<file path="src/rtl/pipe_stage_reg.sv">
// Inter-stage pipeline register for the five-stage MIPS core: stall/flush control,
// Tuse/Tnew ageing, PC-preserving bubbles. Define PIPE_REG_EXC_EN to carry BD/ExcCode.
module pipe_stage_reg #(
  parameter int                 DATA_W   = 32,
  parameter int                 N_LANE   = 4,
  parameter int                 TW       = 2,
  parameter bit                 DECR     = 1'b1,
  parameter logic [DATA_W-1:0]  RESET_PC = DATA_W'(32'h0000_3000)
) (
  input  logic                     clk,
  input  logic                     reset_n,
  input  logic                     en,
  input  logic                     flush,
  input  logic                     keep_pc,
  input  logic                     valid_d,
  input  logic [DATA_W-1:0]        ins_d,
  input  logic [DATA_W-1:0]        pc_d,
  input  logic [4:0]               a3_d,
  input  logic [TW-1:0]            tuse_rs_d,
  input  logic [TW-1:0]            tuse_rt_d,
  input  logic [TW-1:0]            tnew_d,
  input  logic [N_LANE*DATA_W-1:0] lane_d,
  input  logic                     bd_d,
  input  logic [4:0]               exc_d,
  input  logic [4:0]               exc_local,
  output logic                     valid_q,
  output logic [DATA_W-1:0]        ins_q,
  output logic [DATA_W-1:0]        pc_q,
  output logic [4:0]               a3_q,
  output logic [TW-1:0]            tuse_rs_q,
  output logic [TW-1:0]            tuse_rt_q,
  output logic [TW-1:0]            tnew_q,
  output logic [N_LANE*DATA_W-1:0] lane_q,
  output logic                     bd_q,
  output logic [4:0]               exc_q,
  output logic [7:0]               stall_cnt
);

  // Saturating age step; the F/D instance passes timing counters through untouched.
  function automatic logic [TW-1:0] age(input logic [TW-1:0] x);
    if (!DECR) return x;
    return (x == '0) ? '0 : x - 1'b1;
  endfunction

  logic                     valid_nx;
  logic [DATA_W-1:0]        ins_nx;
  logic [DATA_W-1:0]        pc_nx;
  logic [4:0]               a3_nx;
  logic [TW-1:0]            tuse_rs_nx;
  logic [TW-1:0]            tuse_rt_nx;
  logic [TW-1:0]            tnew_nx;
  logic [N_LANE*DATA_W-1:0] lane_nx;
  logic [7:0]               stall_cnt_d;
  logic [7:0]               stall_cnt_q;

  always_comb begin
    valid_nx    = valid_q;
    ins_nx      = ins_q;
    pc_nx       = pc_q;
    a3_nx       = a3_q;
    tuse_rs_nx  = tuse_rs_q;
    tuse_rt_nx  = tuse_rt_q;
    tnew_nx     = tnew_q;
    lane_nx     = lane_q;
    stall_cnt_d = (stall_cnt_q == 8'hFF) ? stall_cnt_q : stall_cnt_q + 8'd1;
    if (flush) begin
      valid_nx    = 1'b0;
      ins_nx      = '0;
      pc_nx       = keep_pc ? pc_d : RESET_PC;
      a3_nx       = '0;
      tuse_rs_nx  = '1;
      tuse_rt_nx  = '1;
      tnew_nx     = '0;
      lane_nx     = '0;
      stall_cnt_d = '0;
    end else if (en) begin
      valid_nx    = valid_d;
      ins_nx      = ins_d;
      pc_nx       = pc_d;
      a3_nx       = a3_d;
      tuse_rs_nx  = age(tuse_rs_d);
      tuse_rt_nx  = age(tuse_rt_d);
      tnew_nx     = age(tnew_d);
      lane_nx     = lane_d;
      stall_cnt_d = '0;
    end
  end

  always_ff @(posedge clk or negedge reset_n) begin
    if (!reset_n) begin
      valid_q     <= 1'b0;
      ins_q       <= '0;
      pc_q        <= RESET_PC;
      a3_q        <= '0;
      tuse_rs_q   <= '1;
      tuse_rt_q   <= '1;
      tnew_q      <= '0;
      lane_q      <= '0;
      stall_cnt_q <= '0;
    end else begin
      valid_q     <= valid_nx;
      ins_q       <= ins_nx;
      pc_q        <= pc_nx;
      a3_q        <= a3_nx;
      tuse_rs_q   <= tuse_rs_nx;
      tuse_rt_q   <= tuse_rt_nx;
      tnew_q      <= tnew_nx;
      lane_q      <= lane_nx;
      stall_cnt_q <= stall_cnt_d;
    end
  end

  assign stall_cnt = stall_cnt_q;

`ifdef PIPE_REG_EXC_EN
  logic       bd_nx;
  logic [4:0] exc_nx;

  // Upstream exception is older, so it wins over one raised in this stage.
  always_comb begin
    bd_nx  = bd_q;
    exc_nx = exc_q;
    if (flush) begin
      bd_nx  = keep_pc ? bd_d : 1'b0;
      exc_nx = '0;
    end else if (en) begin
      bd_nx  = bd_d;
      exc_nx = (exc_d != 5'd0) ? exc_d : exc_local;
    end
  end

  always_ff @(posedge clk or negedge reset_n) begin
    if (!reset_n) begin
      bd_q  <= 1'b0;
      exc_q <= '0;
    end else begin
      bd_q  <= bd_nx;
      exc_q <= exc_nx;
    end
  end
`else
  logic unused_exc;
  assign unused_exc = ^{bd_d, exc_d, exc_local};
  assign bd_q       = 1'b0;
  assign exc_q      = '0;
`endif

endmodule

</file>
<file path="config.mk">
export PLATFORM = asap7
export DESIGN_NAME = pipe_stage_reg
export DESIGN_NICKNAME = d
export VERILOG_FILES = /design/src/rtl/pipe_stage_reg.sv
export SDC_FILE = /design/constraint.sdc
export NUM_CORES = 1
export LEC_CHECK = 0
export ABC_AREA = 1
export BUFFER_PORTS_ARGS = -buffer_cell BUFx2_ASAP7_75t_R
export CELL_PAD_IN_SITES_DETAIL_PLACEMENT = 1
export CELL_PAD_IN_SITES_GLOBAL_PLACEMENT = 1
export CORE_ASPECT_RATIO = 0.75
export CORE_UTILIZATION = 30
export CORNER = TC
export CTS_BUF_LIST = BUFx8_ASAP7_75t_R
export CTS_CLUSTER_SIZE = 10
export DETAILED_ROUTE_END_ITERATION = 8
export PLACE_DENSITY_LB_ADDON = 0.1
export SYNTH_ARGS = -nofsm -noshare
export SYNTH_HDL_FRONTEND = slang
export SYNTH_SLANG_ARGS = --single-unit
export TNS_END_PERCENT = 1
</file>
<file path="constraint.sdc">
# times in ps, capacitances in fF
create_clock -name clk -period 260 [get_ports clk]
set_input_delay 39 -clock clk [delete_from_list [all_inputs] [get_ports clk]]
set_output_delay 39 -clock clk [all_outputs]
set_load 2 [all_outputs]
</file>
==> metrics.txt, run 1 <==
WL/cell=2.20 um; worst vdd ir=2.83 mV; final core utilization=48.4%; Reg2Reg Setup Slack=44 ps; Root Buffer=BUFx8; DP HPWL=2.89 mm; Clock Sinks=212; die footprint=518 um2; worst rel slew slack=37.1%; worst reg2reg path depth=5; first-pass GRT wire length=6.29 mm; Final Net Count=1,996; CP Max Fanout=3; Max Clock Skew=3.35 ps; IO Pins=438; port bufs=420; commonest non-fill, non-tap cells in the layout=BUFx2 (802), INVx1 (227), DFFASRHQNx1 (212), TIEHIx1 (212), AO22x2 (166); WHS Path Cells=4; top cell type's share of synthesized area=62.3%; Fill cells=2,968; share of post-route cells with drive strength above 1=59.7%; CP Capture Type=output port; Die H=20.0 um; Post-DP Area=172 um2; Crit path arrival time=203 ps; number of diodes=0; H-tree depth=1; number of routed nets with antenna violations=0; Netlist cell types=27; WL final=4.24 mm; setup fix buffers added after clock tree synthesis=0; drt first pass iters=4; drt via density=6.05; Core Area=426 um2; Hold Path Class=input port to flip-flop; Power Density=9590 nW/um2; final instance area=206 um2; DRT M2 WL=1.51 mm; hold_buf cts=310; Setup TNS=0 ps; mapped cell area=129 um2; die width=26.0 um; Initial Utilization=30.3%; YS warnings=1; all-layer global routing usage=9.63%; number of CTS-inserted buffers=27; DRC violations left=0; most common library cell in the layout ignoring fill and taps=BUFx2; crit path kind=flip-flop to output port; area delta synth->final=59.7%; clk slew on worst S/H paths=16 ps; Starting DRT DRC Count=259; CTS tree=built; post-layout minimum cycle time=242 ps; area leader, netlist=DFFASRHQNx1; post-CTS sizing=0; unrepaired setup endpoints after global routing=false; Startpoint Class=flip-flop; M3 routed WL=1.98 mm; Final Hold Vio Count=0; WL M4=417 um; Yosys reg bits=212; Worst-Margin Slew=201 ps; vias in the first global route=11.1k; worst reg2reg startpoint=stall_cnt[0]$_DFFE_PN0P_; max cap viols=0; Synth area leaders=DFFASRHQNx1 (62%), AO22x2 (19%), INVx1 (7.3%), AND3x1 (2.0%), AO21x2 (1.8%); run status=finished, final reports clean; syn avg cell area=0.171 um2; Final Setup Violations=0; Syn Inst Count=753; min-delay src=pc_d[10]; worst reg2reg path endpoint=stall_cnt[2]$_DFFE_PN0P_; fmax=4130 MHz; largest net degree at the start of global routing=85; fin. max-slew vios=0; crit share post-route=93.1%; Clock Path Buffers=3; Core Rows=66; routed via count=11.6k; Min-Delay Endpoint=pc_q[10]$_DFFE_PN0P_; GRT overflow=0; sequential share of the synthesized area=62.3%; routability cong.=0.566; Clock Latency Late Sink=84 ps; Leak Pwr=145 nW; WP data required=221 ps
[per-stage QoR]
stage                     std cells  power [mW]  worst slack (ps)  hold slack [ps]
after floorplan                 969       0.953              55.4             12.3
after global placement         1496        1.12              29.4             44.7
after detailed placement       1496        1.12              27.6             43.9
after CTS                      1851        1.97              13.3            -28.2
after global routing           1924        2.05              6.68           -0.574
final                          1924        1.98              17.9             3.66
[worst max-delay path, stage by stage (launching register included)]
cell and delay, ps:
DFFASRHQNx1 64, INVx1 26, BUFx2 28
[registers in the layout (all words and copies together) (netlist names)]
name and flops:
lane_q 128, pc_q 32, stall_cnt 8, tnew_q 2, valid_q 1, tuse_rt_q 2, ins_q 32, a3_q 5
tuse_rs_q 2
[Yosys cell counts]
| library cell | count |
|---|---|
| AO21x2 | 23 |
| AO221x1 | 4 |
| BUFx2 | 28 |
| INVx4 | 1 |
| DFFASRHQNx1 | 212 |
| AO21x1 | 13 |
| AO22x2 | 166 |
| BUFx6f | 1 |
| NOR2x1 | 3 |
| BUFx4f | 1 |
| OA21x2 | 1 |
| INVx1 | 216 |
| TIELOx1 | 1 |
| INVx2 | 1 |
| BUFx3 | 22 |
| NAND2x1 | 5 |
| NAND3x1 | 3 |
| OAI21x1 | 5 |
| AND3x1 | 30 |
| INVx3 | 1 |
| OR2x2 | 1 |
| NOR2x2 | 3 |
| AO32x1 | 2 |
| TIEHIx1 | 1 |
| NAND2x2 | 2 |
| AND2x2 | 3 |
| XOR2x2 | 4 |
[cell type report]
cell class	instances	area, um2	area share, %
Multi-Input combinational cell	268	34.7	16.8
Sequential cell	212	80.4	39.0
Clock inverter	14	0.714	0.347
Tap cell	132	3.85	1.87
Timing Repair Buffer	830	61.8	30.0
Tie cell	218	9.54	4.63
Clock buffer	31	5.42	2.63
Inverter	219	9.67	4.69
[power breakdown]
part | switching (mW) | leakage (nW) | internal (mW)
registers | 0.0172 | 33.2 | 0.717
logic | 0.234 | 104 | 0.243
clock network | 0.353 | 7.94 | 0.414
total | 0.604 | 145 | 1.37
[per-layer routing]
| layer | part of all wire (%) | global-route usage (%) | up-vias |
|---|---|---|---|
| M7 | 0 | 0 | - |
| M6 | 0 | 0 | 0 |
| M5 | 7.8 | 4.30 | 4 |
| M4 | 9.8 | 4.20 | 344 |
| M3 | 47 | 18.7 | 747 |
| M2 | 36 | 20.3 | 6297 |
| M1 | - | - | 4253 |
[worst max path at each step]
| stage | end | from |
|---|---|---|
| CTS | stall_cnt[3] | stall_cnt[3]$_DFFE_PN0P_ |
| detailed placement | stall_cnt[2]$_DFFE_PN0P_ | flush |
| floorplan | stall_cnt[1]$_DFFE_PN0P_ | stall_cnt[0]$_DFFE_PN0P_ |
| finish | stall_cnt[3] | stall_cnt[3]$_DFFE_PN0P_ |
| global placement | stall_cnt[2]$_DFFE_PN0P_ | flush |
| global route | stall_cnt[3] | stall_cnt[3]$_DFFE_PN0P_ |
[cell families after synthesis]
group                  Yosys count  share of synthesized area [%]
other                            2                         0.0678
AND/OR/NAND/NOR                 50                           3.78
flip-flops                     212                           62.3
AO/OA/AOI/OAI                  214                           22.6
buffers and inverters          271                           10.8
XOR/XNOR                         4                          0.497
No activity file was read; power rests on OpenSTA's default activity.
==> inputs of run 2 (changes only) <==
Settings changed: CORE_UTILIZATION 30 to 39.
==> metrics.txt, run 2 (synthesis gave the netlist of run 1 again) <==
CTS tree=built; clk slew on worst S/H paths=15 ps; number of diodes=0; largest net degree at the start of global routing=93; Crit path arrival time=204 ps; drt via density=6.28; Setup TNS=0 ps; Final Net Count=1,985; routability cong.=0.552; run status=finished, final reports clean; largest register by flop count=lane_q; crit path cell chain=INVx1 > BUFx2; first-pass GRT wire length=6.34 mm; Initial Utilization=39.3%; CP delay by family, top=flip-flops; routed via count=11.9k; post-layout minimum cycle time=243 ps; most common library cell in the layout ignoring fill and taps=BUFx2; H-tree depth=1; WL final=4.46 mm; Core Rows=58; all-layer global routing usage=12.2%; share of post-route cells with drive strength above 1=59.5%; number of CTS-inserted buffers=26; commonest non-fill, non-tap cells in the layout=BUFx2 (801), INVx1 (224), DFFASRHQNx1 (212), TIEHIx1 (212), AO22x2 (166); critical path's slowest cell=DFFASRHQNx1; GRT overflow=0; CP Max Fanout=3; WL/cell=2.35 um; Clock Sinks=212; port bufs=420; Hold Path Class=input port to flip-flop; crit path kind=flip-flop to output port; fmax=4110 MHz; area delta synth->final=58.7%; CP Capture Type=output port; fin. max-slew vios=0; DP HPWL=2.72 mm; Final Setup Violations=0; Root Buffer=BUFx8; DRT M2 WL=1.49 mm; registers with the most flip-flops=lane_q x128, ins_q x32, pc_q x32; setup fix buffers added after clock tree synthesis=0; Fill cells=2,565; crit share post-route=93.5%; M3 routed WL=2.21 mm; unrepaired setup endpoints after global routing=false; die width=23.0 um; drt first pass iters=4; Starting DRT DRC Count=262; die footprint=408 um2; Max Clock Skew=2.74 ps; worst rel slew slack=48.1%; Leak Pwr=145 nW; Clock Latency Late Sink=82 ps; Die H=17.8 um; WP data required=221 ps; worst vdd ir=3.95 mV; max incr delay on CP=65 ps; total power=1.97 mW; number of routed nets with antenna violations=0; Clock Path Buffers=3; Core Area=328 um2; max reg flops=128; vias in the first global route=11.2k; Worst-Margin Slew=166 ps; Worst Path Buf+Inv=2; DRC violations left=0; Power Density=9620 nW/um2; Final Hold Vio Count=0; post-CTS sizing=0; WL M4=501 um; Startpoint Class=flip-flop; IO Pins=438; max cap viols=0
==> run 2: cell type report <==
class	instances	area, um2	share of cell area (%)
flip-flops and latches	212	80.4	39.2
repair buffers	820	61.2	29.9
tie cells	218	9.54	4.66
multi-input cells	268	34.7	17.0
inverters	219	9.67	4.72
clock buffers	32	5.60	2.73
clock inverters	8	0.350	0.171
well taps	116	3.38	1.65
==> run 2: final timing paths <==
path | start | endpoint | slack, ps | cells past startpoint
min in group asynchronous | reset_n | pc_q[12]$_DFFE_PN1P_ | 7 | 4
setup reg to reg | stall_cnt[0]$_DFFE_PN0P_ | stall_cnt[0]$_DFFE_PN0P_ | 37 | 5
hold reg to reg | pc_q[14]$_DFFE_PN0P_ | pc_q[14]$_DFFE_PN0P_ | 70 | 2
hold / removal | tnew_d[1] | tnew_q[0]$_DFFE_PN0P_ | 6 | 3
max in group asynchronous | reset_n | tuse_rt_q[0]$_DFFE_PN1P_ | 118 | 5
setup / recovery | stall_cnt[4]$_DFFE_PN0P_ | stall_cnt[4] | 17 | 2
==> run 2: per-layer routing <==
| metal | part of all wire (%) | global-route usage [%] |
|---|---|---|
| M3 | 50 | 25.0 |
| M2 | 33 | 25.5 |
| M5 | 5.7 | 4.05 |
| M4 | 11 | 5.65 |
| M6 | 0 | 0 |
| M7 | 0 | 0 |
==> run 2: through the flow <==
| stage | util (%) | setup slack, ps | cells | area [um2] | hold slack, ps |
|---|---|---|---|---|---|
| detailed placement | 52.1 | 32.6 | 1471 | 171 | 59.6 |
| floorplan | - | 55.4 | 969 | 139 | 12.3 |
| global placement | 52.1 | 36.4 | 1471 | 171 | 58.7 |
| global route | 62.4 | 4.75 | 1893 | 205 | 1.83 |
| finish | 62.4 | 16.8 | 1893 | 205 | 6.35 |
| CTS | 60.7 | 10.8 | 1815 | 199 | -25.1 |
==> run 2: power by group <==
part           total (mW)  internal (mW)  leakage (nW)  switching (mW)
Clock               0.755          0.420          7.84           0.335
Combinational       0.481          0.241           103           0.239
Sequential          0.735          0.717          33.2          0.0187
==> run 2: timing repair <==
item	4_1_cts	5_1_grt
hold endpoints to repair	240	54
hold buffers	304	78
setup endpoints to repair	0	0
==> run 2: tightest hold or removal path, stage by stage <==
cell,delay [ps]
BUFx2,16
BUFx2,19
AO32x1,25
==> inputs of run 3 (changes only) <==
Settings changed: CTS_BUF_LIST BUFx8_ASAP7_75t_R to BUFx4_ASAP7_75t_R BUFx8_ASAP7_75t_R, SLEW_MARGIN set to 10.
==> metrics.txt, run 3 (synthesis gave the netlist of run 1 again) <==
final instance area=221 um2; Comb pwr share=26.6%; Worst-Margin Slew=181 ps; worst reg2reg path depth=6; unrepaired setup endpoints after global routing=true; CP Max Fanout=3; Clock Sinks=212; routed via count=13.5k; Final Hold Vio Count=0; port bufs=420; drt via density=6.39; Reg2Reg Setup Slack=22 ps; Internal=1.45 mW; min-delay src=pc_d[11]; crit share post-route=96.3%; Hold Path Class=input port to flip-flop; Final Setup Violations=0; drt first pass iters=3; Sw Pwr=0.631 mW; worst reg2reg path endpoint=stall_cnt[2]$_DFFE_PN0P_; Place WS=32.6 ps; Clock Latency Late Sink=99 ps; CTS tree=built; Min-Delay Endpoint=pc_q[11]$_DFFE_PN0P_; worst vdd ir=4.33 mV; routability cong.=0.552; Root Buffer=BUFx4; most common library cell in the layout ignoring fill and taps=BUFx2; clock power share=38.0%; WP data required=221 ps; max incr delay on CP=67 ps; commonest non-fill, non-tap cells in the layout=BUFx2 (1,011), INVx1 (212), DFFASRHQNx1 (212), TIEHIx1 (212), AO22x2 (166); Initial Utilization=39.3%; run status=finished, final reports clean; die footprint=408 um2; Final Net Count=2,203; fin. max-slew vios=0; IO Pins=438; WL final=5.37 mm; Crit path arrival time=211 ps; largest register by flop count=lane_q; post-layout minimum cycle time=250 ps; vias in the first global route=11.1k; Power Density=9410 nW/um2; max cap viols=0; registers with the most flip-flops=lane_q x128, ins_q x32, pc_q x32; Clock Path Buffers=3; DP HPWL=2.72 mm; crit path cell chain=INVx2 > BUFx3; final worst setup slack=9.63 ps; worst reg2reg startpoint=stall_cnt[0]$_DFFE_PN0P_; Net Sw Frac=30.3%; WL/cell=2.55 um; worst rel slew slack=43.4%; Max Clock Skew=3.33 ps; area delta synth->final=71.4%; Starting DRT DRC Count=189; WHS Path Cells=5; clk slew on worst S/H paths=16 ps; Post-DP Area=171 um2; critical path's slowest cell=DFFASRHQNx1; crit path kind=flip-flop to output port; number of routed nets with antenna violations=0; first-pass GRT wire length=6.31 mm; Die H=17.8 um; GRT overflow=0; Flop pwr share=35.4%; max reg flops=128; number of diodes=0; all-layer global routing usage=12.2%; number of CTS-inserted buffers=26; DRC violations left=0; largest net degree at the start of global routing=93; CP Capture Type=output port; Startpoint Class=flip-flop; Core Area=328 um2; fmax=3990 MHz; Core Rows=58; Leak Pwr=166 nW; H-tree depth=1; share of post-route cells with drive strength above 1=64.6%; die width=23.0 um
==> run 3: changes by cell type in the layout (fill, tap and decap cells not counted), sizes merged <==
cell and delta:
INV -8, BUF +226
==> run 3: area by class of cell <==
| cell class | instances | area (um2) |
|---|---|---|
| tie cells | 218 | 9.54 |
| multi-input cells | 268 | 34.7 |
| inverters | 219 | 9.72 |
| clock buffers | 40 | 6.20 |
| repair buffers | 1038 | 77.3 |
| fillers | 2710 | 107 |
| flip-flops and latches | 212 | 80.4 |
| well taps | 116 | 3.38 |
==> run 3: worst max-delay path by stage <==
stage / startpoint / endpoint / slack, ps
finish: stall_cnt[2]$_DFFE_PN0P_ / stall_cnt[2] / 10
global route: stall_cnt[2]$_DFFE_PN0P_ / stall_cnt[2] / -3
CTS: stall_cnt[0]$_DFFE_PN0P_ / stall_cnt[0] / -2
detailed placement: stall_cnt[0]$_DFFE_PN0P_ / stall_cnt[0]$_DFFE_PN0P_ / 33
global placement: flush / lane_q[87]$_DFFE_PN0P_ / 36
floorplan: stall_cnt[0]$_DFFE_PN0P_ / stall_cnt[1]$_DFFE_PN0P_ / 55
==> run 3: power groups by stage <==
stage	logic (mW)	clock network (mW)	registers, mW
after floorplan	0.207	0	0.746
after global placement	0.368	0	0.747
after detailed placement	0.370	0	0.748
after CTS	0.451	0.785	0.734
after global routing	0.574	0.822	0.739
final	0.553	0.791	0.738
==> run 3: per-layer routing <==
| metal | up-vias | GRT usage, % | wire (um) |
|---|---|---|---|
| M2 | 7326 | 25.3 | 1680 |
| M5 | 2 | 4.61 | 274 |
| M1 | 4663 | - | - |
| M3 | 1194 | 25.0 | 2790 |
| M4 | 312 | 5.28 | 629 |
| M6 | 0 | 0 | 0 |
| M7 | - | 0 | 0 |
==> run 3: stage by stage <==
stage / hold slack [ps] / power, mW / cells / setup TNS, ps / utilization, %
after floorplan: 12.3 / 0.953 / 969 / 0 / -
after global routing: 1.37 / 2.13 / 2111 / -4.24 / 67.4
after CTS: -43.0 / 1.97 / 1815 / -2.20 / 60.8
after global placement: 58.7 / 1.12 / 1471 / 0 / 52.1
after detailed placement: 59.6 / 1.12 / 1471 / 0 / 52.1
final: 8.43 / 2.08 / 2111 / 0 / 67.4
==> run 3: timing repair <==
action,in CTS,in global routing
resized for setup,3,7
setup buffers,0,4
endpoints found under the setup margin,3,7
cloned,0,0
hold endpoints to repair,247,104
hold buffers,304,292
==> run 3: worst max-delay path: cells and delay by family (launching register included) <==
family                 cells  cell delay, ps
DFF                        1              67
buffers and inverters      2              44
